<file path="src/rtl/clk_phase_sequencer.sv">
// Multicycle phase sequencer: one-hot stage enables per instruction,
// programmable ticks per phase, run/step/halt control and stall handshake.
module clk_phase_sequencer #(
  parameter int NUM_PHASES = 5,
  parameter int DIV_W      = 4,
  parameter int CNT_W      = 32
) (
  input  logic                          Clk,
  input  logic                          Reset,
  input  logic                          Run,
  input  logic                          Step,
  input  logic                          Halt_Req,
  input  logic [DIV_W-1:0]              Div,
  input  logic                          Stall,
  output logic [NUM_PHASES-1:0]         Phase_En,
  output logic [$clog2(NUM_PHASES)-1:0] Phase_Idx,
  output logic                          Instr_Done,
  output logic                          Busy,
  output logic [1:0]                    State,
  output logic [CNT_W-1:0]              Instr_Count
);

  localparam int IW = $clog2(NUM_PHASES);
  localparam logic [IW-1:0] LAST = IW'(NUM_PHASES - 1);
  localparam logic [NUM_PHASES-1:0] ONE = 1;

  typedef enum logic [1:0] {
    IDLE    = 2'd0,
    RUN     = 2'd1,
    STEP    = 2'd2,
    HALTING = 2'd3
  } state_t;

  state_t           st;
  logic [DIV_W-1:0] cnt;
  logic [DIV_W-1:0] div_l;
  logic             halt_f;
  logic             fire;

  assign fire       = (st != IDLE) && (cnt == div_l) && !Stall;
  assign Phase_En   = fire ? (ONE << Phase_Idx) : '0;
  assign Instr_Done = fire && (Phase_Idx == LAST);
  assign Busy       = (st != IDLE);
  assign State      = st;

  always_ff @(posedge Clk) begin
    if (Reset) begin
      st          <= IDLE;
      cnt         <= '0;
      Phase_Idx   <= '0;
      div_l       <= '0;
      Instr_Count <= '0;
      halt_f      <= 1'b0;
    end else begin
      case (st)
        IDLE: begin
          cnt       <= '0;
          Phase_Idx <= '0;
          // a requested halt keeps Run from restarting until Run drops
          if (Run && !halt_f) begin
            st    <= RUN;
            div_l <= Div;
          end else if (Step) begin
            st    <= STEP;
            div_l <= Div;
          end
          if (!Run)
            halt_f <= 1'b0;
        end
        default: begin
          if (fire) begin
            cnt       <= '0;
            Phase_Idx <= (Phase_Idx == LAST) ? '0 : Phase_Idx + 1'b1;
          end else if (cnt < div_l) begin
            cnt <= cnt + 1'b1;
          end
          if (Instr_Done) begin
            Instr_Count <= Instr_Count + 1'b1;
            if (st == RUN && Run && !Halt_Req) begin
              div_l <= Div;
            end else begin
              st <= IDLE;
              if (st == RUN && Halt_Req)
                halt_f <= 1'b1;
            end
          end else if (st == RUN && (Halt_Req || !Run)) begin
            st     <= HALTING;
            halt_f <= Halt_Req;
          end
        end
      endcase
    end
  end

endmodule

</file>
<file path="config.mk">
export PLATFORM = asap7
export DESIGN_NAME = clk_phase_sequencer
export DESIGN_NICKNAME = d
export VERILOG_FILES = /design/src/rtl/clk_phase_sequencer.sv
export SDC_FILE = /design/constraint.sdc
export NUM_CORES = 1
export LEC_CHECK = 0
export ABC_AREA = 1
export ABC_CLOCK_PERIOD_IN_PS = 270
export BUFFER_PORTS_ARGS = -buffer_cell BUFx2_ASAP7_75t_R
export CAP_MARGIN = 20
export CORE_ASPECT_RATIO = 1.4
export CORE_MARGIN = 3
export CORE_UTILIZATION = 40
export CORNER = BC
export CTS_CLUSTER_DIAMETER = 15
export CTS_CLUSTER_SIZE = 8
export DETAILED_ROUTE_END_ITERATION = 6
export SYNTH_ARGS = -nofsm -noshare
export SYNTH_HDL_FRONTEND = slang
export SYNTH_SLANG_ARGS = --single-unit
</file>
<file path="constraint.sdc">
# times in ps, capacitances in fF
create_clock -name Clk -period 270 [get_ports Clk]
set_input_delay 0 -clock Clk [delete_from_list [all_inputs] [get_ports Clk]]
set_output_delay 0 -clock Clk [all_outputs]
set_load 10 [all_outputs]
</file>
; Word level (Yosys, flattened, before mapping)
; Index checks and enable logic that the tools add are counted.
[totals]
regBits = 46
in_bits = 10
out_inout_bits = 44
elab_cells = 62
[op_classes]
add_sub_neg = 3
n_lt_le_gt_ge = 1
eq_ne = 7
shifts = 1
n_mux = 19
bitwise_logic = 1
reduce_logical = 24
[op_table]
columns = op, count
row1 = $add 32x1->32 const B, 1
row2 = $mux 4, 5
row3 = $mux 2, 6
row4 = $logic_and 1x1->1, 8
row5 = $mux 1, 6
row6 = $reduce_and 3->1, 2
row7 = $reduce_bool 2->1, 3
row8 = $mux 5, 1
row9 = $shl 1x3->5 const A, 1
row10 = $add 4x1->4 const B, 1
row11 = $eq 4x4->1, 1
row12 = $logic_not 1->1, 4
row13 = $lt 4x4->1, 1
row14 = $reduce_and 4->1, 1
row15 = $add 3x1->3 const B, 1
row16 = $eq 3x3->1 const B, 1
row17 = $mux 3, 1
row18 = $ne 3x1->1 const B, 1
row19 = $ne 3x2->1 const B, 1
row20 = $ne 3x3->1 const B, 1
row21 = $reduce_bool 3->1, 1
row22 = $reduce_or 3->1, 1
row23 = $eq 2x1->1 const B, 1
row24 = $logic_not 2->1, 1
row25 = 5 further kinds, 5

; Longest topological paths before layout
; Gate-level depths: netlist of the first run.
[logic_depth]
word_depth = 6
ltp_mapped = 10
mapped_depth_nobuf = 10

; Worst setup path before layout of the first run
; Ideal clock, no wire load.
[synth_timing]
kind = register -> register
startpoint = register st[1] (netlist: State[1])
endpoint = register Phase_Idx[2]
setup_ps = 15.2
arrival_time_ps = 216.3
t_required_ps = 254.8
setup_slack_ps = 38.5
path_stages_with_launch = 8
path_buffers = 0
period_less_slack_ps = 231.5
cell_sequence = DFFHQNx1 NAND2x2 INVx3 NOR2x2 NAND3x2 NOR2x1 AND3x1 OA21x2
[synth_via]
elab_chain_cells = 3
elab_cells_between_ends = 5
cone_classes = 5 x reduce/logical
[synth_rtl]
columns = element, line_no
row1 = "start, declared", 34  ; state_t st;
row2 = "start signal, assigned", 48  ; st <= IDLE;
row3 = "start signal, assigned", 61  ; st <= RUN;
row4 = "start signal, assigned", 64  ; st <= STEP;
row5 = $reduce_bool 2->1, -
row6 = net Busy, 18  ; output logic Busy,
row7 = $logic_and 1x1->1 (2 in a row), 40  ; assign fire = (st != IDLE) && (cnt == div_l) && !Stall;
row8 = "end signal, assigned", 73  ; Phase_Idx <= (Phase_Idx == LAST) ? '0 : Phase_Idx + 1'b1;
row9 = "end, declared", 16  ; output logic [$clog2(NUM_PHASES)-1:0] Phase_Idx,
; The timed path passes the listed nets, and every way through them passes these cells.
; A chain may end at the register's enable or synchronous reset.

; Worst setup path in the final report of the first run
[layout_timing]
startpoint = register cnt[1]
endpoint = output port Instr_Done
[layout_via]
elab_chain_cells = 4
[layout_rtl]
columns = element, line_no
row1 = "start, declared", 35  ; logic [DIV_W-1:0] cnt;
row2 = "start signal, assigned", 75  ; cnt <= cnt + 1'b1;
row3 = $eq 4x4->1, 40
row4 = $logic_and 1x1->1 (2 in a row), 40
row5 = $logic_and 1x1->1, 42  ; assign Instr_Done = fire && (Phase_Idx == LAST);
row6 = "end, declared", 17  ; output logic Instr_Done,
; No other way between the ends.

==> results.rst, run 1 <==
.. list-table::
   :header-rows: 1

   * - Metric
     - Value
   * - Run status
     - complete, no violations
   * - Setup WS pre-CTS
     - 35.58 ps
   * - Crit Path Category
     - flop to primary output
   * - Data arrival time at the worst-slack endpoint
     - 259 ps
   * - Wire length of the first global-routing pass
     - 1574 µm
   * - Total wire length after detailed routing
     - 983 µm
   * - Tcrit/Tclk final
     - 95.87%
   * - Max Fanout on Critical Path
     - 16
   * - Gate power share
     - 40.1%
   * - Worst-case clock buffer depth
     - 2
   * - VDD IR-drop max
     - 4.074 mV
   * - Worst slew margin
     - 74.27%
   * - Total congestion overflow
     - 0
   * - Post-synthesis cell count
     - 376
   * - Cts bufs inserted
     - 5
   * - M2 WL
     - 366 µm
   * - Number of vias in the routed layout
     - 3,120
   * - CTS tree
     - built
   * - Highest Clock Rate
     - 3.863 GHz
   * - Number of routed nets with antenna violations
     - 0
   * - Synth Flop Type
     - DFFHQNx1_ASAP7_75t_R
   * - Unique cell type count in the Yosys netlist
     - 31
   * - Leakage power of the design
     - 31.11 nW
   * - Instance area at placement
     - 50.77 µm²
   * - Number of warnings printed during yosys synthesis
     - 1
   * - Net switching power
     - 0.3246 mW
   * - Layout overhead on the synthesized area
     - 18.82%
   * - Sequential share of power
     - 38.7%
   * - Total Die Area
     - 277.0 µm²
   * - Hold Slack
     - 2.846 ps
   * - Post-Place Cells
     - 512
   * - Post-route non-filler standard cell count
     - 542
   * - Clock root buffer
     - BUFx4_ASAP7_75t_R
   * - Worst reg2reg path startpoint
     - cnt[1]$_SDFFE_PP0N_
   * - Share of final-layout standard cells stronger than drive strength 1
     - 31.86%
   * - Vias/cell
     - 5.756
   * - Number of instances resized during post-cts repair
     - 0
   * - Clock share of power
     - 21.2%
   * - Power per cell area
     - 15,120 nW/µm²
   * - I/O pin count
     - 54
   * - H-tree Lvls
     - 2
   * - RSZ-0062 raised after global routing
     - no
   * - Worst min-delay path category
     - input pin to flop
   * - Worst hold start
     - Div[2]
   * - Setup slack of the most critical reg-to-reg path
     - 27 ps
   * - Clock-pin slew of the registers on the worst-case setup and hold paths
     - 23 ps
   * - Endpoint of the worst register-to-register path
     - State[0]$_SDFFE_PP0P_
   * - CP Data Required Time
     - 270 ps
   * - Endpoint, Worst Hold
     - div_l[2]$_SDFFE_PP0P_
   * - Detailed-route DRC error count
     - 0
   * - Detailed-routing iteration count for the pre-antenna-repair pass
     - 3
   * - Fin crit period
     - 258.8 ps
   * - Top cells by count, synth
     - 58 x INVx1_ASAP7_75t_R, 49 x NOR2x1_ASAP7_75t_R, 47 x NAND2x1_ASAP7_75t_R, 46 x DFFHQNx1_ASAP7_75t_R, 27 x AOI21x1_ASAP7_75t_R
   * - Worst r2r path cells
     - 9
   * - Highest signal layer in the routed design
     - M5
   * - Final Skew
     - 3.834 ps
   * - Avg Cell Area, Syn
     - 0.1193 µm²
   * - Fin util
     - 49.24%
   * - Hold Path Depth
     - 6
   * - Total GRT Usage
     - 4.356%
   * - Most used standard cell by instance count after synthesis
     - INVx1_ASAP7_75t_R
   * - Worst Setup End Kind
     - primary output
   * - Slew at the pin closest to its max-slew limit
     - 82.33 ps
   * - Sum of net half-perimeters after detailed placement
     - 804.6 µm
   * - Die Height
     - 18.53 µm
   * - Final net count
     - 461
   * - Pin count of the biggest net entering global routing
     - 24
   * - Final Max Tran Viols
     - 0
   * - Number of hold buffers added after CTS
     - 22
   * - Starting Density
     - 41.44%
   * - Synthesized netlist net count
     - 386
   * - Flip-flop and latch count after synthesis
     - 46
   * - Hold Fails Final Rpt
     - 0
   * - Routed wl M3
     - 507 µm
   * - Crit path launch type
     - flop
   * - First DRT Iteration DRCs
     - 59
   * - Sw Share
     - 40.28%
   * - Final design instance area without fill
     - 53.30 µm²
   * - Internal
     - 0.4814 mW
   * - FP Rows
     - 45
   * - Diode count
     - 0
   * - Clock latency reported for the late side of the worst-skew pair
     - 45 ps
   * - Final total power
     - 0.8061 mW
   * - Cell type contributing the most total cell area after synthesis
     - DFFHQNx1_ASAP7_75t_R
   * - Setup Total Neg Slack
     - 0 ps
   * - Setup repair bufs after CTS
     - 0
   * - Worst-case setup margin in the final layout
     - 11.16 ps
   * - Core area
     - 108.3 µm²
   * - M4 WL
     - 77 µm
   * - # port buffers
     - 53
   * - Sequential cell area fraction in the yosys report
     - 29.90%
   * - WL/cell
     - 1.814 µm
   * - Share of synthesized flip-flops with an asynchronous set or reset
     - 0%
   * - Main area contributors after synthesis
     - DFFHQNx1_ASAP7_75t_R 30%, NOR2x1_ASAP7_75t_R 9.6%, NAND2x1_ASAP7_75t_R 9.2%, AOI21x1_ASAP7_75t_R 7.0%, INVx1_ASAP7_75t_R 5.7%
   * - Number of global-route vias before repair
     - 3,192
   * - Cell Area, Synth
     - 44.86 µm²
   * - CTS sink cnt
     - 46
   * - Setup-violating endpoint count in the final report
     - 0
   * - Overall die width
     - 14.95 µm
   * - Fraction of synthesized cell area taken by the top area cell type
     - 29.90%
   * - RePlAce Congestion
     - 0.5349
   * - Maximum Capacitance Violations
     - 0
## placed cells by master, fill, tap and decap left out
| cell | Yosys | layout |
|---|---|---|
| XOR2x1_ASAP7_75t_R | 2 | 2 |
| BUFx3_ASAP7_75t_R | 2 | 2 |
| NOR2x2_ASAP7_75t_R | 7 | 7 |
| BUFx4_ASAP7_75t_R | 0 | 5 |
| AND3x1_ASAP7_75t_R | 19 | 19 |
| MAJx2_ASAP7_75t_R | 1 | 1 |
| OA21x2_ASAP7_75t_R | 12 | 12 |
| BUFx12_ASAP7_75t_R | 0 | 1 |
| OAI21x1_ASAP7_75t_R | 18 | 18 |
| AO32x1_ASAP7_75t_R | 1 | 1 |
| INVx2_ASAP7_75t_R | 5 | 5 |
| INVx3_ASAP7_75t_R | 2 | 3 |
| NAND3x1_ASAP7_75t_R | 9 | 9 |
| NOR2x1_ASAP7_75t_R | 49 | 49 |
| AND3x2_ASAP7_75t_R | 1 | 1 |
| AOI211x1_ASAP7_75t_R | 2 | 2 |
| AND2x2_ASAP7_75t_R | 11 | 11 |
| NAND2x1_ASAP7_75t_R | 47 | 47 |
| XOR2x2_ASAP7_75t_R | 8 | 8 |
| INVx6_ASAP7_75t_R | 0 | 1 |
| AOI21x1_ASAP7_75t_R | 27 | 27 |
| BUFx2_ASAP7_75t_R | 6 | 75 |
| BUFx6f_ASAP7_75t_R | 2 | 1 |
| NAND2x2_ASAP7_75t_R | 5 | 5 |
| NAND3x2_ASAP7_75t_R | 1 | 1 |
| OA211x2_ASAP7_75t_R | 2 | 2 |
| DFFHQNx1_ASAP7_75t_R | 46 | 46 |
| AND2x4_ASAP7_75t_R | 2 | 2 |
| AND4x1_ASAP7_75t_R | 4 | 4 |
| XNOR2x2_ASAP7_75t_R | 1 | 1 |
| INVx1_ASAP7_75t_R | 58 | 58 |
| OR4x1_ASAP7_75t_R | 6 | 6 |
| AO21x1_ASAP7_75t_R | 9 | 9 |
| NOR3x1_ASAP7_75t_R | 11 | 11 |
## sequential cells by signal, indices dropped and copies added (netlist names)
register / flops
cnt: 4
div_l: 4
Phase_Idx: 3
State: 2
halt_f: 1
Instr_Count: 32
## power by group through the flow
stage               logic [mW]  clock network, mW  registers (mW)
finish                   0.323              0.171           0.312
global route             0.337              0.182           0.313
CTS                      0.325              0.174           0.312
detailed placement       0.308                  0           0.322
global placement         0.307                  0           0.322
floorplan                0.276                  0           0.319
## how the worst max path moves through the flow
stage                                     start                        end  slack [ps]  cells after the start
after floorplan           State[1]$_SDFFE_PP0P_  Phase_Idx[2]$_SDFFE_PP0P_          38                      7
after global placement      cnt[1]$_SDFFE_PP0N_      State[1]$_SDFFE_PP0P_          40                      9
after detailed placement    cnt[1]$_SDFFE_PP0N_      State[1]$_SDFFE_PP0P_          36                      9
after CTS                   cnt[1]$_SDFFE_PP0N_                Phase_En[4]          14                      6
after global routing      State[1]$_SDFFE_PP0P_                 Instr_Done           1                      7
final                       cnt[1]$_SDFFE_PP0N_                 Instr_Done          11                      6
## cell families after synthesis
logic type / count (synthesis) / share of synthesized area [%]
AND/OR/NAND/NOR: 172 / 39.42
XOR/XNOR: 11 / 3.997
adder cells (fa/ha/maj): 1 / 0.2925
buffers and inverters: 75 / 8.645
AO/OA/AOI/OAI: 71 / 17.74
flip-flops: 46 / 29.90
## worst max-delay path, cell delays in order, from the launching register on
cell and delay, ps:
DFFHQNx1_ASAP7_75t_R 58, XOR2x1_ASAP7_75t_R 24, NOR2x2_ASAP7_75t_R 17, NAND3x2_ASAP7_75t_R 27, NOR2x2_ASAP7_75t_R 20, BUFx6f_ASAP7_75t_R 23, BUFx2_ASAP7_75t_R 32
## per-layer routing
metal  global-route usage (%)  vias up
M4                      2.146       31
M2                      8.148     1668
M3                      9.613       85
M5                      1.057        0
M7                          0        -
M6                          0        0
M1                          -     1336
## final cells by class
class                      count  area, µm²
clock buffer                   6     0.7436
clock inverter                 2     0.1895
fill                         604      54.95
inverter                      65      2.974
multi-input combinational    255      27.57
sequential                    46      13.41
tap                           90      2.624
timing repair buffer          78      5.788
No activity file was read; power rests on OpenSTA's default activity.
==> run 2: changes to the inputs <==
--- a/config.mk
+++ b/config.mk
@@ -9,6 +9,8 @@
 export ABC_CLOCK_PERIOD_IN_PS = 270
 export BUFFER_PORTS_ARGS = -buffer_cell BUFx2_ASAP7_75t_R
 export CAP_MARGIN = 20
+export CELL_PAD_IN_SITES_DETAIL_PLACEMENT = 1
+export CELL_PAD_IN_SITES_GLOBAL_PLACEMENT = 1
 export CORE_ASPECT_RATIO = 1.4
 export CORE_MARGIN = 3
 export CORE_UTILIZATION = 40
@@ -16,6 +18,7 @@
 export CTS_CLUSTER_DIAMETER = 15
 export CTS_CLUSTER_SIZE = 8
 export DETAILED_ROUTE_END_ITERATION = 6
+export PLACE_DENSITY_LB_ADDON = 0.1
 export SYNTH_ARGS = -nofsm -noshare
 export SYNTH_HDL_FRONTEND = slang
 export SYNTH_SLANG_ARGS = --single-unit
==> run 2 against run 1 <==
  * Final cell count rose by 0.74%
  * First-iteration DRC count fell by 37%
  * Clock skew shrank 0.38 ps
  * Global-route usage grew 0.22 points
  * Via count is 1.4% higher
  * Combinational power hardly changed
  * Critical endpoint is now Phase_En[4]
==> results.rst, run 2 (same netlist as run 1, synthesis figures left out) <==
.. list-table::
   :header-rows: 1

   * - Metric
     - Value
   * - Die Height
     - 18.53 µm
   * - Number of flip-flops in the largest register
     - 32
   * - Number of vias in the routed layout
     - 3,165
   * - Global-route track usage on M3
     - 9.985%
   * - Wire length of the first global-routing pass
     - 1652 µm
   * - Leading cell type in the layout, fill and taps excluded
     - BUFx2_ASAP7_75t_R
   * - Diode count
     - 0
   * - Pin count of the biggest net entering global routing
     - 24
   * - CP Data Required Time
     - 270 ps
   * - RSZ-0062 raised after global routing
     - no
   * - Setup-violating endpoint count in the final report
     - 0
   * - CTS tree
     - built
   * - Total wire length after detailed routing
     - 1045 µm
   * - Worst min-delay path category
     - input pin to flop
   * - Hold Fails Final Rpt
     - 0
   * - Crit Path Category
     - flop to primary output
   * - Core area
     - 108.3 µm²
   * - Final net count
     - 465
   * - Number of routed nets with antenna violations
     - 0
   * - Highest Clock Rate
     - 4.024 GHz
   * - Maximum Capacitance Violations
     - 0
   * - Total congestion overflow
     - 0
   * - Data arrival time at the worst-slack endpoint
     - 249 ps
   * - Worst-case clock buffer depth
     - 2
   * - I/O pin count
     - 54
   * - Number of global-route vias before repair
     - 3,265
   * - Worst-case setup margin in the final layout
     - 21.46 ps
   * - H-tree Lvls
     - 2
   * - Total GRT Usage
     - 4.581%
   * - Worst slew margin
     - 75.63%
   * - WL/cell
     - 1.914 µm
   * - Clock-pin slew of the registers on the worst-case setup and hold paths
     - 21 ps
   * - Most used cells in the layout excluding fill and tap cells
     - 76 x BUFx2_ASAP7_75t_R, 58 x INVx1_ASAP7_75t_R, 49 x NOR2x1_ASAP7_75t_R
   * - Layout overhead on the synthesized area
     - 19.63%
   * - Most crowded layer after global routing
     - M3
   * - Setup Total Neg Slack
     - 0 ps
   * - RePlAce Congestion
     - 0.5218
   * - Power per cell area
     - 15,020 nW/µm²
   * - Leakage power of the design
     - 31.63 nW
   * - Global routing M4 resource utilization
     - 2.062%
   * - Detailed-route DRC error count
     - 0
   * - Crit path launch type
     - flop
   * - GR M2 Demand/Resource
     - 8.788%
   * - Max Fanout on Critical Path
     - 13
   * - Clock root buffer
     - BUFx4_ASAP7_75t_R
   * - Final Max Tran Viols
     - 0
   * - Setup slack of the most critical reg-to-reg path
     - 35 ps
   * - Clock latency reported for the late side of the worst-skew pair
     - 44 ps
   * - Reg with most FFs
     - Instr_Count
   * - Fin crit period
     - 248.5 ps
   * - Run status
     - complete, no violations
   * - Sum of net half-perimeters after detailed placement
     - 856.4 µm
   * - Starting Density
     - 41.44%
   * - Overall die width
     - 14.95 µm
   * - Tcrit/Tclk final
     - 92.05%
   * - Total Die Area
     - 277.0 µm²
   * - Vias/cell
     - 5.797
   * - Detailed-routing iteration count for the pre-antenna-repair pass
     - 2
   * - Cts bufs inserted
     - 5
   * - # port buffers
     - 53
   * - CTS sink cnt
     - 46
   * - VDD IR-drop max
     - 4.182 mV
   * - Share of final-layout standard cells stronger than drive strength 1
     - 33.11%
   * - Setup WS pre-CTS
     - 34.09 ps
   * - FP Rows
     - 45
   * - Biggest regs
     - Instr_Count (32), cnt (4), div_l (4)
   * - Slew at the pin closest to its max-slew limit
     - 77.99 ps
   * - First DRT Iteration DRCs
     - 37
   * - Worst Setup End Kind
     - primary output
   * - Hold Slack
     - 4.007 ps
   * - Final Skew
     - 3.454 ps
-- run 2: changes by cell type in the layout (fill, tap and decap cells not counted), sizes merged --
cell / delta
BUF: +6
INV: -2
-- run 2: where the power goes --
part / switching, mW / total [mW] / internal, mW
Combinational: 0.206 / 0.324 / 0.119
Clock: 0.0869 / 0.170 / 0.0831
Sequential: 0.0234 / 0.312 / 0.288
-- run 2: worst paths after layout --
path	end	cells past startpoint	startpoint
max	Phase_En[4]	7	cnt[0]$_SDFFE_PP0N_
min	div_l[2]$_SDFFE_PP0P_	6	Div[2]
max reg2reg	div_l[1]$_SDFFE_PP0P_	10	div_l[2]$_SDFFE_PP0P_
min reg2reg	Instr_Count[4]$_SDFFE_PP0P_	1	Instr_Count[4]$_SDFFE_PP0P_
-- run 2: worst max-delay path, stage by stage, from the launching register on --
cell	delay [ps]
DFFHQNx1_ASAP7_75t_R	48
INVx1_ASAP7_75t_R	16
NOR2x1_ASAP7_75t_R	14
NOR2x2_ASAP7_75t_R	17
NAND3x2_ASAP7_75t_R	26
NOR2x2_ASAP7_75t_R	16
BUFx4f_ASAP7_75t_R	24
BUFx2_ASAP7_75t_R	33
-- run 2: per-layer routing --
metal | routed length [µm] | vias to the layer above | part of all wire [%]
M1 | - | 1345 | -
M2 | 394 | 1698 | 38
M3 | 534 | 82 | 51
M4 | 80 | 40 | 7.7
M5 | 35 | 0 | 3.3
M6 | 0 | 0 | 0
M7 | 0 | - | 0
-- run 2: cell type report --
type	instances	area [µm²]
clock buffer	8	0.9331
fill	818	54.59
inverter	65	2.974
sequential	46	13.46
tap	90	2.624
timing repair buffer	82	6.109
multi-input combinational	255	27.57
-- run 2: timing repair --
item	CTS	global route
setup buffers	0	3
gates cloned	0	0
gates resized for setup	2	2
hold endpoints to repair	17	0
hold buffers	22	0
endpoints found under the setup margin	1	2
-- run 2: through the flow --
step	utilization [%]	instances	power [mW]	cell area, µm²
after floorplan	-	376	0.5951	44.86
after global placement	46.92	513	0.6304	50.80
after detailed placement	46.92	513	0.6326	50.80
after CTS	49.29	543	0.8125	53.36
after global routing	49.58	546	0.8333	53.67
final	49.58	546	0.8061	53.67
